===== config.mk =====
export PLATFORM = asap7
export DESIGN_NAME = demux_stream
export DESIGN_NICKNAME = d
export VERILOG_FILES = /design/src/rtl/demux_stream.sv
export SDC_FILE = /design/constraint.sdc
export NUM_CORES = 1
export LEC_CHECK = 0
export BUFFER_PORTS_ARGS = -buffer_cell BUFx3_ASAP7_75t_R
export CORE_MARGIN = 1
export CORE_UTILIZATION = 55
export CORNER = WC
export CTS_CLUSTER_DIAMETER = 25
export DETAILED_ROUTE_END_ITERATION = 10
export PLACE_DENSITY = 0.83
export SYNTH_ARGS = -nofsm -noshare
export SYNTH_HDL_FRONTEND = slang
export SYNTH_SLANG_ARGS = --single-unit

===== constraint.sdc =====
# times in ps, capacitances in fF
create_clock -name CLK -period 855 [get_ports CLK]
set_clock_uncertainty 10 [all_clocks]
set_input_delay 171 -clock CLK [delete_from_list [all_inputs] [get_ports CLK]]
set_output_delay 171 -clock CLK [all_outputs]
set_load 2 [all_outputs]

===== src/rtl/demux_stream.sv =====
// demux_stream: registered 1-to-N stream demultiplexer with broadcast.
//
// One upstream valid/ready stream is steered to one of N downstream
// channels (SEL), or to all channels (BCAST=1). Each channel owns a
// one-entry output register, so a stalled consumer never loses data.
// Words addressed to SEL >= N are consumed, dropped and flagged on ERR.
//
// Ports:
//   CLK        rising-edge clock
//   N_RESET    asynchronous active-low reset
//   D          input word (W bits)
//   SEL        target channel index ($clog2(N) bits)
//   BCAST      1 = deliver to every channel, SEL ignored
//   VALID_IN   upstream word valid
//   READY_OUT  upstream may transfer this cycle (combinational)
//   Y          channel c data at Y[c*W +: W], 0 while the slot is empty
//   VALID_OUT  channel c holds a word
//   READY_IN   channel c consumer accepts this cycle
//   ERR        sticky: a word to an out-of-range channel was dropped

// One output slot: {vld, y}. A load always wins over a drain, so a slot
// emptied this cycle can be refilled in the same cycle without a bubble.
module demux_slot #(
   parameter int W = 1
) (
   input  logic         CLK,
   input  logic         N_RESET,
   input  logic         load,
   input  logic [W-1:0] d,
   input  logic         rdy,
   output logic         vld,
   output logic [W-1:0] y
);
   always_ff @(posedge CLK or negedge N_RESET) begin
      if (!N_RESET) begin
         vld <= 1'b0;
         y   <= '0;
      end else if (load) begin
         vld <= 1'b1;
         y   <= d;
      end else if (vld && rdy) begin
         vld <= 1'b0;
         y   <= '0;
      end
   end
endmodule

module demux_stream #(
   parameter int N = 8,
   parameter int W = 1
) (
   input  logic                 CLK,
   input  logic                 N_RESET,
   input  logic [W-1:0]         D,
   input  logic [$clog2(N)-1:0] SEL,
   input  logic                 BCAST,
   input  logic                 VALID_IN,
   output logic                 READY_OUT,
   output logic [N*W-1:0]       Y,
   output logic [N-1:0]         VALID_OUT,
   input  logic [N-1:0]         READY_IN,
   output logic                 ERR
);
   localparam int SW = $clog2(N);

   logic [N-1:0] free;
   logic [N-1:0] hit;
   logic [N-1:0] load;
   logic         sel_ok;
   logic         sel_free;
   logic         accept;
   logic         err_set;

   // One-hot decode of SEL. An all-zero result means SEL >= N; decoding
   // this way avoids an out-of-range index when N is not a power of two.
   always_comb begin
      hit = '0;
      for (int c = 0; c < N; c++) hit[c] = (SEL == SW'(c));
   end

   assign free     = ~VALID_OUT | READY_IN;
   assign sel_ok   = |hit;
   assign sel_free = |(hit & free);

   // Independent of VALID_IN, so no combinational path back upstream.
   // Bad selects are always taken so the stream never locks up.
   always_comb begin
      READY_OUT = 1'b1;
      if (BCAST)       READY_OUT = &free;
      else if (sel_ok) READY_OUT = sel_free;
   end

   assign accept  = VALID_IN & READY_OUT;
   assign load    = accept ? (BCAST ? {N{1'b1}} : hit) : '0;
   assign err_set = accept & ~BCAST & ~sel_ok;

   generate
      for (genvar c = 0; c < N; c++) begin : g_slot
         demux_slot #(.W(W)) u_slot (
            .CLK     (CLK),
            .N_RESET (N_RESET),
            .load    (load[c]),
            .d       (D),
            .rdy     (READY_IN[c]),
            .vld     (VALID_OUT[c]),
            .y       (Y[c*W +: W])
         );
      end
   endgenerate

   always_ff @(posedge CLK or negedge N_RESET) begin
      if (!N_RESET)     ERR <= 1'b0;
      else if (err_set) ERR <= 1'b1;
   end
endmodule


==> results.py, run 1 <==
metrics = {
    "clock_network": {
        "tritoncts": "done",
        "clk_pin_slew_ps": 44,
        "clk_latency_ps": 65,
        "cts_root_buf": "BUFx2",
        "cts_sinks": 16,
        "cts-htree-levels": 1,
        "cts_max_path_buffers": 2,
        "cts-resized-gates": 0,
        "cts_buffers": 3,
        "cts_setup_buffers": 0,
        "cts_hold_buf": 0,
    },
    "grt": {
        "grt_overflow": 0,
        "grt_max_degree": 17,
        "grtUsageTotal": 0.07327,
        "grt_pass1_wl_um": 547,
        "grt_pass1_vias": 1238,
    },
    "route": {
        "wl_um": 334,
        "wl_m2_um": 121,
        "wl_m4_um": 31,
        "route.detailed.drc": 0,
        "drt_iter0_drc": 49,
        "wl_m3_um": 165,
        "vias_per_cell": 6.061,
        "ant_nets": 0,
        "drtPass1Iterations": 3,
        "vias": 1291,
        "wire_per_inst_um": 1.568,
    },
    "hold_path": {
        "min_path_type": "in -> async",
    },
    "synthesis": {
        "yosysWarnings": 1,
        "synth_area_um2": 17.48,
        "yosysUniqueCellTypes": 26,
        "synth_top_area_share": 0.3470,
        "ys_ff_latch": 16,
        "synth_area_leaders": "DFFASRHQNx1 (35%), BUFx2 (9.2%), NAND2x1 (8.5%)",
        "yosysSeqAreaShare": 0.3470,
        "synth_top_area_cell": "DFFASRHQNx1",
        "syn_inst": 152,
        "postSynthAreaPerCell_um2": 0.1150,
    },
    "run": {
        "maxCapViolations": 0,
    },
    "sta": {
        "whs_ps": 88.57,
        "slew_headroom": 0.6369,
        "rsz0062_at_grt": "no",
        "min_period_over_period": 0.6923,
        "finalHoldViolCount": 0,
        "fin_crit_ps": 591.9,
        "slew_viol_final": 0,
        "tns_ps": 0,
        "tightest_slew_ps": 116.2,
        "finalSetupViolCount": 0,
        "fmax_mhz": 1689,
        "layout_setup_ws_ps": 263.1,
    },
    "floorplan": {
        "pin_count": 34,
        "start_util": 0.5820,
        "die_area_um2": 58.32,
        "die_height_um": 7.637,
        "chipWidth_um": 7.637,
        "num_rows": 20,
        "coreArea_um2": 30.03,
    },
    "finish": {
        "final_cell_mix": "BUFx3 (32), INVx1 (26), NAND2x1 (17)",
        "n_antenna_cell": 0,
        "drive_gt1_frac": 0.2717,
        "final_common_cell": "BUFx3",
        "fill_cells": 185,
        "utilization": 0.6578,
        "final_nets": 191,
        "syn_to_final_growth_pct": 13.01,
    },
    "critical_path": {
        "critPathCaptureType": "output pin",
        "reg2reg_depth": 6,
        "required_ps": 674,
        "timing.rr.end": "g_slot[2].u_slot.vld",
        "critPathLaunchType": "primary input",
        "reg2reg_slack_ps": 412,
        "r2r-start": "g_slot[1].u_slot.vld",
        "crit_arrival_ps": 411,
        "critical_path_class": "in -> out",
        "crit_path_max_fanout": 10,
    },
    "placement": {
        "gp_congestion": 0.5284,
        "port_buffers": 32,
        "post-place-ws_ps": 266.5,
        "hpwl_um": 263.6,
    },
    "pwr": {
        "vdd_ir_drop_max_mv": 1.377,
        "total_power_uw": 55.12,
        "powerDensity_nw_per_um2": 2790,
        "leakagePower_nw": 188.4,
    },
    "status": {
        "status": "finished clean",
    },
}
## synthesized netlist by cell type
cell / number
OA222x2: 1
AND4x1: 2
NAND2x1: 17
INVx5: 1
OAI21x1: 3
TIEHIx1: 1
AND4x2: 1
OR2x2: 3
NOR2x1: 8
NAND2x2: 1
AO21x1: 16
OA22x2: 1
BUFx6f: 3
OR3x1: 5
INVx2: 2
AO32x1: 8
TIELOx1: 1
BUFx12f: 1
BUFx3: 3
OR4x1: 6
BUFx2: 22
DFFASRHQNx1: 16
AOI21x1: 1
OA211x2: 2
INVx1: 26
AND3x1: 1
## routing by layer
metal / part of all wire / GRT usage / vias up
M3: 0.49 / 0.1472 / 76
M5: 0.048 / 0.03319 / 0
M7: 0 / 0 / -
M4: 0.093 / 0.02403 / 22
M6: 0 / 0 / 0
M1: - / - / 499
M2: 0.36 / 0.1551 / 694
## critical path, stage by stage
cell,delay [ps]
BUFx3,36
NAND2x1,33
OR3x1,31
AND4x1,52
AOI21x1,21
OR2x2,37
BUFx3,29
## power by group
group	total [mW]	switching (mW)	internal, mW
clock network	0.00815	0.00531	0.00283
registers	0.0211	0.00220	0.0188
logic	0.0259	0.0131	0.0126
total	0.0551	0.0206	0.0343
## worst max-delay path by stage
stage	from	endpoint	slack, ps	depth (start not counted)
floorplan	SEL[2]	READY_OUT	316	6
global placement	READY_IN[6]	READY_OUT	271	6
detailed placement	SEL[2]	READY_OUT	267	7
CTS	SEL[2]	READY_OUT	266	7
global route	SEL[2]	READY_OUT	257	7
finish	SEL[2]	READY_OUT	263	7
## flip-flops by register name, summed over array words and instances (netlist names)
| signal | cells |
|---|---|
| g_slot.u_slot.y | 8 |
| g_slot.u_slot.vld | 8 |
## final cells by class
class                   instances  area (µm²)  share of cell area
multi-input cells              76       7.407              0.3749
repair buffers                 32       2.799              0.1417
flip-flops and latches         16       6.065              0.3070
clock buffers                   3      0.2187             0.01107
well taps                      40       1.166             0.05904
tie cells                      17      0.7436             0.03764
inverters                      29       1.356             0.06863
## logic make-up after synthesis
logic type / Yosys count / share of synthesized area
AOI/OAI and AO/OA: 32 / 0.1918
buffers and inverters: 58 / 0.2244
other: 2 / 0.005004
DFF: 16 / 0.3470
and+or+nand+nor: 44 / 0.2319
## metrics by stage
step / cells / instance area (µm²)
after floorplan: 167 / 18.14
after detailed placement: 210 / 19.54
after global routing: 213 / 19.76
after CTS: 213 / 19.76
final: 213 / 19.76
after global placement: 210 / 19.54
Power figures use the tool's default switching activity.
==> inputs of run 2 (changes only) <==
--- a/config.mk
+++ b/config.mk
@@ -7,11 +7,11 @@
 export LEC_CHECK = 0
 export BUFFER_PORTS_ARGS = -buffer_cell BUFx3_ASAP7_75t_R
 export CORE_MARGIN = 1
-export CORE_UTILIZATION = 55
+export CORE_UTILIZATION = 54
 export CORNER = WC
 export CTS_CLUSTER_DIAMETER = 25
 export DETAILED_ROUTE_END_ITERATION = 10
-export PLACE_DENSITY = 0.83
+export PLACE_DENSITY = 0.81
 export SYNTH_ARGS = -nofsm -noshare
 export SYNTH_HDL_FRONTEND = slang
 export SYNTH_SLANG_ARGS = --single-unit
==> constraint.sdc (replaced) <==
# times in ps, capacitances in fF
create_clock -name CLK -period 590 [get_ports CLK]
set_clock_uncertainty 10 [all_clocks]
set_input_delay 118 -clock CLK [delete_from_list [all_inputs] [get_ports CLK]]
set_output_delay 118 -clock CLK [all_outputs]
set_load 2 [all_outputs]
==> run 2 against run 1 <==
  * Register-to-register slack got worse by 260 ps
  * Die area increased by 1.4%
  * Hold slack got worse by 52 ps
  * Routed wire length decreased by 4.2%
  * Sequential cell count unchanged
  * Largest power group unchanged
==> results.py, run 2 (synthesis gave the netlist of run 1 again) <==
metrics = {
    "grt": {
        "grt_pass1_vias": 1270,
        "grt_max_degree": 17,
        "grt_overflow": 0,
        "grt_pass1_wl_um": 545,
        "grtUsageTotal": 0.07133,
    },
    "clock_network": {
        "cts_sinks": 16,
        "cts_setup_buffers": 0,
        "cts-resized-gates": 0,
        "cts_max_path_buffers": 2,
        "cts_root_buf": "BUFx2",
        "cts_buffers": 3,
        "cts_hold_buf": 0,
        "clk_latency_ps": 65,
        "cts-htree-levels": 1,
        "clk_pin_slew_ps": 45,
        "tritoncts": "done",
    },
    "finish": {
        "utilization": 0.6572,
        "stdcell_area_um2": 19.93,
        "drive_gt1_frac": 0.2759,
        "final_nets": 191,
        "final_common_cell": "BUFx3",
        "final_cells": 214,
        "final_cell_mix": "BUFx3 (32), INVx1 (26), NAND2x1 (17)",
        "n_antenna_cell": 0,
        "top_regs": "g_slot.u_slot.vld (8), g_slot.u_slot.y (8)",
        "syn_to_final_growth_pct": 14.01,
    },
    "route": {
        "wl_m3_um": 159,
        "drt_iter0_drc": 25,
        "wl_m2_um": 105,
        "wl_um": 320,
        "wire_per_inst_um": 1.495,
        "vias": 1261,
        "ant_nets": 0,
        "top_layer_used": "M5",
        "drtPass1Iterations": 3,
        "vias_per_cell": 5.893,
        "route.detailed.drc": 0,
        "wl_m4_um": 35,
    },
    "pwr": {
        "total_power_uw": 84.24,
        "pwr-share-clk": 0.196,
        "vdd_ir_drop_max_mv": 2.372,
        "seqPwrFrac": 0.362,
        "power.switching_uw": 29.90,
        "leakagePower_nw": 191.7,
        "power.share.switching": 0.3550,
        "p_int_uw": 54.14,
        "p_comb_frac": 0.442,
        "powerDensity_nw_per_um2": 4226,
    },
    "sta": {
        "layout_setup_ws_ps": 64.32,
        "finalSetupViolCount": 0,
        "whs_ps": 36.22,
        "fin_crit_ps": 525.7,
        "slew_headroom": 0.6644,
        "tns_ps": 0,
        "finalHoldViolCount": 0,
        "fmax_mhz": 1902,
        "rsz0062_at_grt": "no",
        "min_period_over_period": 0.8910,
        "slew_viol_final": 0,
        "tightest_slew_ps": 107.4,
    },
    "floorplan": {
        "pin_count": 34,
        "num_rows": 20,
        "coreArea_um2": 30.33,
        "die_height_um": 7.689,
        "chipWidth_um": 7.689,
        "die_area_um2": 59.12,
        "start_util": 0.5764,
    },
    "placement": {
        "post-place-ws_ps": 107.0,
        "post_dp_cell_area_um2": 19.54,
        "port_buffers": 32,
        "dp_cells": 210,
        "gp_congestion": 0.4987,
        "hpwl_um": 260,
    },
    "critical_path": {
        "critPathLaunchType": "flop",
        "r2r-start": "g_slot[4].u_slot.vld",
        "reg2reg_slack_ps": 155,
        "timing.rr.end": "g_slot[0].u_slot.vld",
        "crit_arrival_ps": 398,
        "critical_path_class": "reg -> out",
        "required_ps": 462,
        "reg2reg_depth": 6,
        "critPathCaptureType": "output pin",
        "crit_path_max_fanout": 3,
    },
    "status": {
        "status": "finished clean",
    },
    "hold_path": {
        "min_path_type": "in -> async",
    },
    "run": {
        "maxCapViolations": 0,
    },
}
==> run 2: cell count changes in the layout (fill, tap and decap cells not counted), sizes merged <==
cell | before | now
BUF | 35 | 36
==> run 2: critical path, stage by stage (launching register included) <==
cell and delay (ps):
DFFASRHQNx1 115, OA22x2 52, OA211x2 55, AND4x1 41, OR2x2 41, BUFx3 29
==> run 2: how the worst max path moves through the flow <==
stage / startpoint / to / slack [ps] / cells past startpoint
2_1_floorplan: SEL[2] / g_slot[7].u_slot.y / 139 / 9
3_3_place_gp: SEL[0] / READY_OUT / 108 / 7
3_5_place_dp: SEL[0] / READY_OUT / 107 / 7
4_1_cts: g_slot[6].u_slot.vld / READY_OUT / 64 / 5
5_1_grt: g_slot[6].u_slot.vld / READY_OUT / 54 / 5
6_report: g_slot[6].u_slot.vld / READY_OUT / 64 / 5
==> run 2: power by group through the flow <==
| stage | clock network [mW] | logic, mW | registers (mW) |
|---|---|---|---|
| final | 0.0165 | 0.0373 | 0.0305 |
| after global routing | 0.0174 | 0.0392 | 0.0309 |
| after global placement | 0 | 0.0371 | 0.0310 |
| after detailed placement | 0 | 0.0374 | 0.0312 |
| after CTS | 0.0167 | 0.0375 | 0.0305 |
| after floorplan | 0 | 0.0340 | 0.0307 |
==> run 2: final cells by class <==
class                           count  area [µm²]
Clock buffer                        4      0.3937
Fill cell                         178       10.40
Inverter                           29       1.356
Multi-Input combinational cell     76       7.407
Sequential cell                    16       6.065
Tap cell                           40       1.166
Tie cell                           17      0.7436
Timing Repair Buffer               32       2.799
==> run 2: per-layer routing <==
| metal | vias up | GRT usage |
|---|---|---|
| M1 | 500 | - |
| M2 | 635 | 0.1435 |
| M3 | 103 | 0.1459 |
| M4 | 23 | 0.02756 |
| M5 | 0 | 0.03175 |
| M6 | 0 | 0 |
| M7 | - | 0 |
==> inputs of run 3 (changes only) <==
--- a/config.mk
+++ b/config.mk
@@ -5,7 +5,7 @@
 export SDC_FILE = /design/constraint.sdc
 export NUM_CORES = 1
 export LEC_CHECK = 0
-export BUFFER_PORTS_ARGS = -buffer_cell BUFx3_ASAP7_75t_R
+export BUFFER_PORTS_ARGS = -buffer_cell BUFx2_ASAP7_75t_R
 export CORE_MARGIN = 1
 export CORE_UTILIZATION = 54
 export CORNER = WC
==> run 3 against run 2 <==
  * Non-clock buffer count did not move
  * Clock-buffer cell count fell by 1
  * Worst setup slack got worse by 0.94 ps
  * Design area shrank 3.2%
  * Core utilization decreased by 2.1 points
  * Register-to-register slack worse by 3 ps
  * Combinational power fell by 7.5%
  * Largest cell class unchanged
  * Largest power group unchanged
==> results.py, run 3 (synthesis gave the netlist of run 1 again) <==
metrics = {
    "sta": {
        "slew_headroom": 0.6535,
        "whs_ps": 47.26,
        "tns_ps": 0,
        "tightest_slew_ps": 110.9,
        "fmax_mhz": 1899,
        "fin_crit_ps": 526.6,
        "rsz0062_at_grt": "no",
        "slew_viol_final": 0,
        "min_period_over_period": 0.8926,
        "finalHoldViolCount": 0,
        "finalSetupViolCount": 0,
    },
    "finish": {
        "top_regs": "g_slot.u_slot.vld (8), g_slot.u_slot.y (8)",
        "fill_cells": 184,
        "drive_gt1_frac": 0.2717,
        "syn_to_final_growth_pct": 10.34,
        "final_cells": 213,
        "final_common_cell": "BUFx2",
        "final_nets": 191,
        "stdcell_area_um2": 19.29,
        "ff_latch_area_um2": 6.065,
        "final_cell_mix": "BUFx2 (35), INVx1 (26), NAND2x1 (17)",
        "multiInputGateArea_um2": 7.407,
        "n_antenna_cell": 0,
    },
    "critical_path": {
        "crit_slowest_cell": "DFFASRHQNx1",
        "r2r-start": "g_slot[1].u_slot.vld",
        "critPathCaptureType": "output pin",
        "crit_arrival_ps": 399,
        "critical_path_class": "reg -> out",
        "critPathLaunchType": "flop",
        "crit_path_max_fanout": 3,
        "cp_slowest_stage_delay_ps": 111,
        "required_ps": 462,
        "critical_path.cell_chain": "OA22x2, OA211x2, AND4x1, OR2x2, BUFx2",
        "reg2reg_depth": 6,
        "reg2reg_slack_ps": 151,
        "timing.rr.end": "g_slot[0].u_slot.vld",
    },
    "pwr": {
        "powerDensity_nw_per_um2": 3983,
        "vdd_ir_drop_max_mv": 2.072,
        "leakagePower_nw": 169.5,
    },
    "floorplan": {
        "coreArea_um2": 30.33,
        "pin_count": 34,
        "chipWidth_um": 7.689,
        "num_rows": 20,
        "die_area_um2": 59.12,
        "die_height_um": 7.689,
        "start_util": 0.5764,
    },
    "placement": {
        "dp_cells": 210,
        "port_buffers": 32,
        "hpwl_um": 255.3,
        "gp_congestion": 0.5312,
        "post_dp_cell_area_um2": 19.07,
    },
    "route": {
        "wire_per_inst_um": 1.521,
        "wl_um": 324,
        "drtPass1Iterations": 2,
        "ant_nets": 0,
        "vias": 1327,
        "drt_iter0_drc": 7,
        "vias_per_cell": 6.230,
        "route.detailed.drc": 0,
    },
    "clock_network": {
        "cts_buffers": 3,
        "clk_pin_slew_ps": 43,
        "tritoncts": "done",
        "cts-resized-gates": 0,
        "cts_max_path_buffers": 2,
        "clk_latency_ps": 64,
        "cts_hold_buf": 0,
        "cts_root_buf": "BUFx2",
        "cts_setup_buffers": 0,
        "cts-htree-levels": 1,
        "cts_sinks": 16,
    },
    "hold_path": {
        "min_path_type": "in -> async",
    },
    "grt": {
        "grt_util_m3": 0.1459,
        "m4_usage": 0.03110,
        "grt_overflow": 0,
        "grt_max_degree": 17,
        "busiest_layer": "M3",
        "grt_pass1_vias": 1256,
        "grt_pass1_wl_um": 539,
        "grt_use_m2": 0.1388,
        "grtUsageTotal": 0.07131,
    },
    "status": {
        "status": "finished clean",
    },
    "run": {
        "maxCapViolations": 0,
    },
}
run 3: per-stage QoR:
step                utilization  setup slack, ps  power [mW]
CTS                      0.6361            61.39     0.07717
global route             0.6361            50.91     0.07992
finish                   0.6361            63.38     0.07683
detailed placement       0.6288            92.03     0.06558
global placement         0.6288            98.23     0.06518
floorplan                     -            138.6     0.06469
run 3: final cells by class:
cell class,count,share of cell area
multi-input combinational,76,0.3840
inverter,29,0.07029
tap,40,0.06047
sequential,16,0.3144
tie,17,0.03855
clock buffer,3,0.01134
timing repair buffer,32,0.1209
run 3: worst max-delay path by stage:
| stage | startpoint | end | cells after the start |
|---|---|---|---|
| global route | g_slot[6].u_slot.vld | READY_OUT | 5 |
| detailed placement | SEL[2] | READY_OUT | 7 |
| CTS | g_slot[6].u_slot.vld | READY_OUT | 5 |
| global placement | SEL[0] | READY_OUT | 7 |
| floorplan | SEL[2] | g_slot[7].u_slot.y | 9 |
| finish | g_slot[6].u_slot.vld | READY_OUT | 5 |
run 3: worst max-delay path: cells and delay by family, from the launching register on:
family | cells | cell delay (ps)
flops | 1 | 111
compound gates | 2 | 108
simple gates | 2 | 81
buf+inv | 1 | 33
run 3: power breakdown:
part	internal [mW]	switching (mW)	total [mW]
clock	0.00411	0.00774	0.0119
combinational	0.0157	0.0187	0.0345
sequential	0.0273	0.00310	0.0304
total	0.0471	0.0296	0.0768
run 3: layer usage:
layer	vias to the layer above	part of all wire	routed length (µm)
M1	499	-	-
M2	688	0.32	104
M3	114	0.49	159
M4	26	0.13	41
M5	0	0.059	19
M6	0	0	0
M7	-	0	0
